File: config.mk
export PLATFORM = ihp-sg13g2
export DESIGN_NAME = select_led_driver
export DESIGN_NICKNAME = d
export VERILOG_FILES = /design/src/rtl/select_led_driver.sv
export SDC_FILE = /design/constraint.sdc
export NUM_CORES = 1
export LEC_CHECK = 0
export BUFFER_PORTS_ARGS = -buffer_cell sg13g2_buf_2
export CAP_MARGIN = 20
export CORE_ASPECT_RATIO = 0.5
export CORE_UTILIZATION = 45
export DETAILED_ROUTE_END_ITERATION = 10
export GPL_ROUTABILITY_DRIVEN = 0
export PLACE_DENSITY = 0.64
export REMOVE_ABC_BUFFERS = 1
export SKIP_LAST_GASP = 1
export SLEW_MARGIN = 20
export SYNTH_ARGS = -nofsm -noshare
export SYNTH_HDL_FRONTEND = slang
export SYNTH_SLANG_ARGS = --single-unit
File: constraint.sdc
create_clock -name clk -period 2.5 [get_ports clk]
set_input_delay 0.125 -clock clk [delete_from_list [all_inputs] [get_ports clk]]
set_output_delay 0.125 -clock clk [all_outputs]
set_load 0.01 [all_outputs]
File: src/rtl/select_led_driver.sv
// rtl/select_led_driver.sv - front-panel selection LED driver with change blink and PWM dimming
module select_led_driver #(
    parameter int BLINK_HALF_CYCLES = 6250000,
    parameter int BLINK_COUNT       = 3,
    parameter int PWM_BITS          = 4,
    parameter int DUTY              = 15
) (
    input  logic        clk,
    input  logic        reset,
    input  logic [2:0]  freqSelect,
    input  logic [2:0]  lowpassSelect,
    input  logic [2:0]  highpassSelect,
    output logic [15:0] leds_n
);
    localparam int HCW = $clog2(BLINK_HALF_CYCLES + 1);
    localparam int PCW = $clog2(BLINK_COUNT + 1);
    localparam logic [HCW-1:0]    HALF_LOAD = HCW'(BLINK_HALF_CYCLES - 1);
    localparam logic [PCW-1:0]    PAIR_LOAD = PCW'(BLINK_COUNT - 1);
    localparam logic [PWM_BITS:0] DUTY_W    = (PWM_BITS + 1)'(DUTY);
    localparam logic [8:0]        SEL_RESET = {3'd0, 3'd0, 3'd5};

    typedef enum logic {IDLE, BLINK} blink_state_e;

    logic [8:0]          sync1_q, sync1_d, sync2_q, sync2_d;
    logic [2:0]          acc_q [3];
    logic [2:0]          acc_d [3];
    blink_state_e        state_q [3];
    blink_state_e        state_d [3];
    logic                phase_on_q [3];
    logic                phase_on_d [3];
    logic [HCW-1:0]      phase_cnt_q [3];
    logic [HCW-1:0]      phase_cnt_d [3];
    logic [PCW-1:0]      pair_cnt_q [3];
    logic [PCW-1:0]      pair_cnt_d [3];
    logic [PWM_BITS-1:0] pwm_cnt_q, pwm_cnt_d;
    logic [15:0]         leds_n_d;
    logic [2:0]          lit;
    logic                pwm_on;

    always_comb begin
        sync1_d   = {highpassSelect, lowpassSelect, freqSelect};
        sync2_d   = sync1_q;
        pwm_cnt_d = pwm_cnt_q + 1'b1;
        pwm_on    = {1'b0, pwm_cnt_q} <= DUTY_W;
        for (int g = 0; g < 3; g++) begin
            acc_d[g]       = sync2_q[3*g +: 3];
            state_d[g]     = state_q[g];
            phase_on_d[g]  = phase_on_q[g];
            phase_cnt_d[g] = phase_cnt_q[g];
            pair_cnt_d[g]  = pair_cnt_q[g];
            if (acc_d[g] != acc_q[g]) begin
                // Filter selections 4..7 are invalid and never blink
                if (g == 0 || !acc_d[g][2]) begin
                    state_d[g]     = BLINK;
                    phase_on_d[g]  = 1'b0;
                    phase_cnt_d[g] = HALF_LOAD;
                    pair_cnt_d[g]  = PAIR_LOAD;
                end else begin
                    state_d[g] = IDLE;
                end
            end else if (state_q[g] == BLINK) begin
                if (phase_cnt_q[g] == '0) begin
                    phase_cnt_d[g] = HALF_LOAD;
                    phase_on_d[g]  = !phase_on_q[g];
                    if (phase_on_q[g]) begin
                        if (pair_cnt_q[g] == '0) begin
                            state_d[g] = IDLE;
                        end else begin
                            pair_cnt_d[g] = pair_cnt_q[g] - 1'b1;
                        end
                    end
                end else begin
                    phase_cnt_d[g] = phase_cnt_q[g] - 1'b1;
                end
            end
            lit[g] = (g == 0 || !acc_q[g][2]) && (state_q[g] == IDLE || phase_on_q[g]) && pwm_on;
        end
        leds_n_d = '1;
        if (lit[0]) leds_n_d[{1'b0, acc_q[0]}] = 1'b0;
        if (lit[1]) leds_n_d[{2'b10, acc_q[1][1:0]}] = 1'b0;
        if (lit[2]) leds_n_d[{2'b11, acc_q[2][1:0]}] = 1'b0;
    end

    always_ff @(posedge clk or posedge reset) begin
        if (reset) begin
            sync1_q   <= SEL_RESET;
            sync2_q   <= SEL_RESET;
            pwm_cnt_q <= '0;
            leds_n    <= 16'hFFFF;
            for (int g = 0; g < 3; g++) begin
                acc_q[g]       <= SEL_RESET[3*g +: 3];
                state_q[g]     <= IDLE;
                phase_on_q[g]  <= 1'b0;
                phase_cnt_q[g] <= '0;
                pair_cnt_q[g]  <= '0;
            end
        end else begin
            sync1_q   <= sync1_d;
            sync2_q   <= sync2_d;
            pwm_cnt_q <= pwm_cnt_d;
            leds_n    <= leds_n_d;
            for (int g = 0; g < 3; g++) begin
                acc_q[g]       <= acc_d[g];
                state_q[g]     <= state_d[g];
                phase_on_q[g]  <= phase_on_d[g];
                phase_cnt_q[g] <= phase_cnt_d[g];
                pair_cnt_q[g]  <= pair_cnt_d[g];
            end
        end
    end
endmodule

==> results.json, run 1 <==
{
  "cpMaxStageDelayCell": "nand4_1",
  "ys_types": 32,
  "final_cell_mix": "dfrbpq_1, nand2_1, inv_1",
  "p_sw_w": 0.0008381,
  "crit_path_start_kind": "register",
  "p_sw_share_pct": 15.53,
  "rsz0062_at_grt": "false",
  "clock_power_share_pct": 48.7,
  "final.period_utilization_pct": 66.45,
  "pwr-share-seq_pct": 48.8,
  "drv_slew": 0,
  "cp_data_arrival_time_ns": 1.90,
  "grt_util_all_layers_pct": 5.949,
  "netlist_area_sq_um": 10440,
  "grtUsagemetal4_pct": 0.05043,
  "combPwrFrac_pct": 2.5,
  "slew_headroom_pct": 82.49,
  "violations": "max-fanout violations",
  "path_depth": 6,
  "p_int_w": 0.004557,
  "tightest_slew_ns": 0.4390,
  "irDropWorstVdd_v": 0.007976,
  "antenna_found_initial": 0,
  "drv_fanout": 1,
  "timing.max_cap.violations": 0,
  "clkTransAtPathRegs_ns": 0.02,
  "fin_hold_ws_ns": 0.05406,
  "n_fill_cell": 1190,
  "hold_viol": 0,
  "metal2_usage_pct": 15.68,
  "holdBufCountCts": 9,
  "muxShareOfSynthArea_pct": 1.042,
  "ys_ff_latch": 124,
  "grt_pass1_vias": 4213,
  "required_ns": 2.74,
  "die_x_um": 250.4,
  "totalWireLength_mm": 14.94,
  "cts-resized-gates": 0,
  "fmax_mhz": 602.0,
  "root_buffer": "buf_8",
  "areaGrowthSynthToFinish_pct": 18.24,
  "synth-warning-count": 1,
  "design_area_sq_um": 12350,
  "cts_tree": "done",
  "synthXorXnorAreaFrac_pct": 5.143,
  "status": "finished with violations",
  "synth-simple-area-share_pct": 24.32,
  "cts_made_buffers": 49,
  "hpwl_mm": 10.26,
  "cts_setup_buffers": 0,
  "clkLatencyLatePin_ns": 0.36,
  "grt_busiest_layer": "Metal2",
  "htree_num_levels": 5,
  "cp-end-kind": "register",
  "cts.sinks": 124,
  "drc": 0,
  "final_util_pct": 54.26,
  "core_sq_um": 22760,
  "drive_gt1_share_pct": 13.22,
  "metal3_usage_pct": 8.878,
  "place_inst": 596,
  "ant_nets": 0,
  "synth_seq_area_share_pct": 58.17,
  "critPathKind": "register to register",
  "leakagePower_nw": 738.9,
  "p_per_area_nw_per_um2": 437.0,
  "placed_cell_area_sq_um": 10680,
  "crit_chain": "xnor2_1, nand4_1, buf_2, nor4_2, nand3_1, a21o_1",
  "drt_pass1_iterations": 4,
  "initial_utilization_pct": 45.89,
  "drt_iter0_markers": 155,
  "cp_max_fo": 8,
  "finalSetupTns_ns": 0,
  "die_y_um": 142.7,
  "pin_count": 27,
  "core.rowCount": 28,
  "path_delay_family": "simple AND/OR/NAND/NOR gates",
  "max_stage_delay_ns": 0.41,
  "synth_compound_area_share_pct": 6.479,
  "synth_comb_area_leader": "simple AND/OR/NAND/NOR gates",
  "syn_area_per_cell_sq_um": 18.65,
  "nets": 667,
  "grt_pass1_wl_mm": 25.65,
  "wl_per_cell_um": 22.70,
  "dieArea_sq_um": 35740,
  "hold_class": "input pin to async pin",
  "num_antenna_cells": 0,
  "port_buffers": 26,
  "viasPerCell": 6.204,
  "taps": 0,
  "skew_ns": 0.004772,
  "setup_viol_count_final": 0,
  "synthCells": 560,
  "final_common_cell": "dfrbpq_1",
  "vias": 4082,
  "instances_no_fill": 658,
  "period_minus_slack_ns": 1.661,
  "worst-r2r-cell-count": 6,
  "gr-total-overflow": 0,
  "cp_num_buf_inv": 1,
  "clock_path_buffers": 3,
  "grt_max_degree": 17
}
-- per-stage QoR --
step / setup slack, ns / total power [W]
after floorplan: 0.04491 / 0.002740
after global placement: 0.8932 / 0.002776
after detailed placement: 0.8726 / 0.002779
after CTS: 0.8330 / 0.005434
after global routing: 0.6770 / 0.005571
final: 0.8388 / 0.005396
-- final cells by class --
cell class                 instances  area [sq um]  share of cell area [%]
clock inverter                     4         21.77                  0.1763
timing repair buffer              74         667.7                   5.407
clock buffer                      49          1504                   12.18
sequential                       124          6075                   49.19
multi-input combinational        367          3863                   31.28
inverter                          40         217.7                   1.763
-- per-layer routing --
metal | vias to the layer above | wire [um]
Metal1 | 2231 | -
Metal5 | - | 0
Metal3 | 55 | 5991
Metal4 | 0 | 307
Metal2 | 1796 | 8636
-- flip-flops by register name, indices dropped and copies added (netlist names) --
name,count
state_q,3
sync1_q,9
acc_q,9
phase_cnt_q,69
sync2_q,9
leds_n,16
phase_on_q,3
pair_cnt_q,6
-- cell usage after synthesis (all sizes together) --
master	instances	area, sq um
mux2	6	108.9
buf	29	288.5
and2	9	81.65
nor3	35	332.0
or2	12	108.9
nand3b	5	63.50
a21o	5	63.50
or3	16	203.2
nor4	30	413.7
nor2	32	232.2
o21ai	28	254.0
nand2b	12	108.9
inv	40	217.7
nand3	11	99.79
a221oi	6	87.09
xor2	11	159.7
xnor2	26	377.4
nor2b	14	127.0
dfrbpq	124	6075
a21oi	24	217.7
nand2	47	344.7
nand4	13	141.5
a22oi	5	54.24
and3	4	50.80
or4	15	217.7
and4	1	14.52
-- power by group through the flow --
stage	Sequential [W]	Clock, W	Combinational, W
CTS	0.00263	0.00266	0.000139
global route	0.00263	0.00278	0.000155
global placement	0.00265	0	0.000127
floorplan	0.00266	0	0.0000826
detailed placement	0.00265	0	0.000129
finish	0.00263	0.00263	0.000137
-- kinds of logic after synthesis --
| kind of cell | count (synthesis) |
|---|---|
| DFF | 124 |
| muxes | 6 |
| xor gates and xnor gates | 37 |
| and+or+nand+nor | 256 |
| AOI/OAI and AO/OA | 68 |
| buffers and inverters | 69 |
-- worst paths after layout --
path                             from       endpoint  slack, ns
max in group asynchronous       reset  phase_on_q[2]       1.69
hold reg to reg            sync1_q[1]     sync2_q[1]       0.19
hold / removal                  reset     sync1_q[4]       0.05
setup reg to reg             acc_q[0]  pair_cnt_q[1]       0.84
min in group clk           sync1_q[1]     sync2_q[1]       0.19
setup / recovery             acc_q[0]  pair_cnt_q[1]       0.84
No activity file was read; power rests on OpenSTA's default activity.
==> inputs of run 2 (changes only) <==
clock period = 1.5 ns   (was 2.5 ns; I/O delays follow)
==> results.json, run 2 (synthesis results as in run 1) <==
{
  "status": "finished with violations",
  "violations": "max-fanout violations",
  "grt_max_degree": 17,
  "largest_register": "phase_cnt_q",
  "totalWireLength_mm": 15.06,
  "viasPerCell": 6.100,
  "final_cell_mix": "dfrbpq_1, buf_1, nand2_1",
  "final.period_utilization_pct": 95.17,
  "required_ns": 1.74,
  "critPathMostFrequentCell": "or4_1",
  "grt_pass1_wl_mm": 25.20,
  "core.rowCount": 28,
  "final_common_cell": "dfrbpq_1",
  "instances_no_fill": 679,
  "holdPathStages": 2,
  "crit_chain": "or4_1, or4_1, buf_1, nor4_1, mux2_1, o21ai_1",
  "largest_register_ffs": 69,
  "cp_max_fo": 7,
  "r2r_slack_ns": 0.07,
  "cp-startpoint": "phase_cnt_q[26]",
  "die_y_um": 142.7,
  "cpMaxStageDelayCell": "or4_1",
  "core_sq_um": 22760,
  "root_buffer": "buf_8",
  "htree_num_levels": 5,
  "cts_tree": "done",
  "fmax_mhz": 700.5,
  "drv_slew": 0,
  "cts_made_buffers": 49,
  "grt_util_all_layers_pct": 5.886,
  "top_regs": "phase_cnt_q (69), leds_n (16)",
  "initial_utilization_pct": 45.89,
  "cp-end-kind": "register",
  "antenna_found_initial": 0,
  "wl_per_cell_um": 22.17,
  "vias": 4142,
  "clkTransAtPathRegs_ns": 0.02,
  "num_antenna_cells": 0,
  "p_per_area_nw_per_um2": 718.0,
  "r2r_start": "phase_cnt_q[26]",
  "place_inst": 614,
  "tightest_slew_ns": 0.3138,
  "taps": 0,
  "nets": 688,
  "grt_pass1_vias": 4359,
  "drc": 0,
  "port_buffers": 26,
  "min_to": "sync1_q[3]",
  "crit_path_start_kind": "register",
  "ant_nets": 0,
  "pin_count": 27,
  "max_stage_delay_ns": 0.26,
  "post-place-ws_ns": 0.07985,
  "drive_gt1_share_pct": 13.84,
  "cts.sinks": 124,
  "gr-total-overflow": 0,
  "clock_path_buffers": 3,
  "rsz0062_at_grt": "true",
  "dieArea_sq_um": 35740,
  "hold_class": "input pin to register",
  "setup_viol_count_final": 0,
  "period_minus_slack_ns": 1.428,
  "final_util_pct": 55.12,
  "fin_hold_ws_ns": 0.1761,
  "timing.max_cap.violations": 0,
  "cp_data_arrival_time_ns": 1.67,
  "hp-start": "lowpassSelect[0]",
  "skew_ns": 0.006618,
  "slew_headroom_pct": 87.48,
  "leakagePower_nw": 727.5,
  "hpwl_mm": 10.53,
  "critPathKind": "register to register",
  "drv_fanout": 1,
  "timing.rr.end": "phase_cnt_q[44]",
  "drt_pass1_iterations": 4,
  "hold_viol": 0,
  "clkLatencyLatePin_ns": 0.37,
  "drt_iter0_markers": 188,
  "irDropWorstVdd_v": 0.01819,
  "worst-r2r-cell-count": 6,
  "setup_ws_ns": 0.07239,
  "areaGrowthSynthToFinish_pct": 20.12,
  "die_x_um": 250.4
}
==> run 2: cell count changes in the layout (fill, tap and decap cells not counted), sizes merged <==
cell	delta
buf	+21
==> run 2: through the flow <==
step / total power, W / TNS, ns / cell area [sq um]
2_1_floorplan: 0.004567 / -112.23 / 10160
3_3_place_gp: 0.004635 / 0 / 10820
3_5_place_dp: 0.004639 / 0 / 10820
4_1_cts: 0.009058 / 0 / 12500
5_1_grt: 0.009272 / -0.01827 / 12540
6_report: 0.009007 / 0 / 12540
==> run 2: layout make-up <==
class                      count  area, sq um
sequential                   124         6075
multi-input combinational    367         3881
clock buffer                  49         1504
fill                        1190        10220
timing repair buffer          95        845.5
clock inverter                 4        21.77
inverter                      40        217.7
==> run 2: how the worst max path moves through the flow <==
stage	end	cells past startpoint	slack [ns]
floorplan	acc_q[0]	1	-0.91
global placement	phase_cnt_q[63]	6	0.14
detailed placement	phase_cnt_q[43]	6	0.08
CTS	phase_cnt_q[63]	6	0.06
global route	phase_cnt_q[44]	6	-0.009
finish	phase_cnt_q[44]	6	0.07
==> run 2: where the power goes <==
part | total [W] | switching [W] | internal, W
clock | 0.00438 | 0.00122 | 0.00316
combinational | 0.000236 | 0.000145 | 0.0000905
sequential | 0.00439 | 0.0000359 | 0.00435
total | 0.00901 | 0.00140 | 0.00760
==> run 2: repair_timing <==
item | CTS | global route
hold endpoints to repair | 9 | 0
resized for setup | 0 | 2
setup buffers | 0 | 3
endpoints found under the setup margin | 0 | 8
hold buffers | 9 | 0
==> run 2: per-layer routing <==
layer	track usage [%]	up-vias	wire [um]
Metal5	0	-	0
Metal4	0.06304	0	206
Metal3	8.792	44	6125
Metal2	15.49	1819	8724
Metal1	-	2279	-
==> run 2: worst max-delay path: cells and delay by family (launching register included) <==
family	cells	cell delay (ns)
simple gates	3	0.73
flops	1	0.20
buf+inv	1	0.17
mux	1	0.15
compound gates	1	0.05
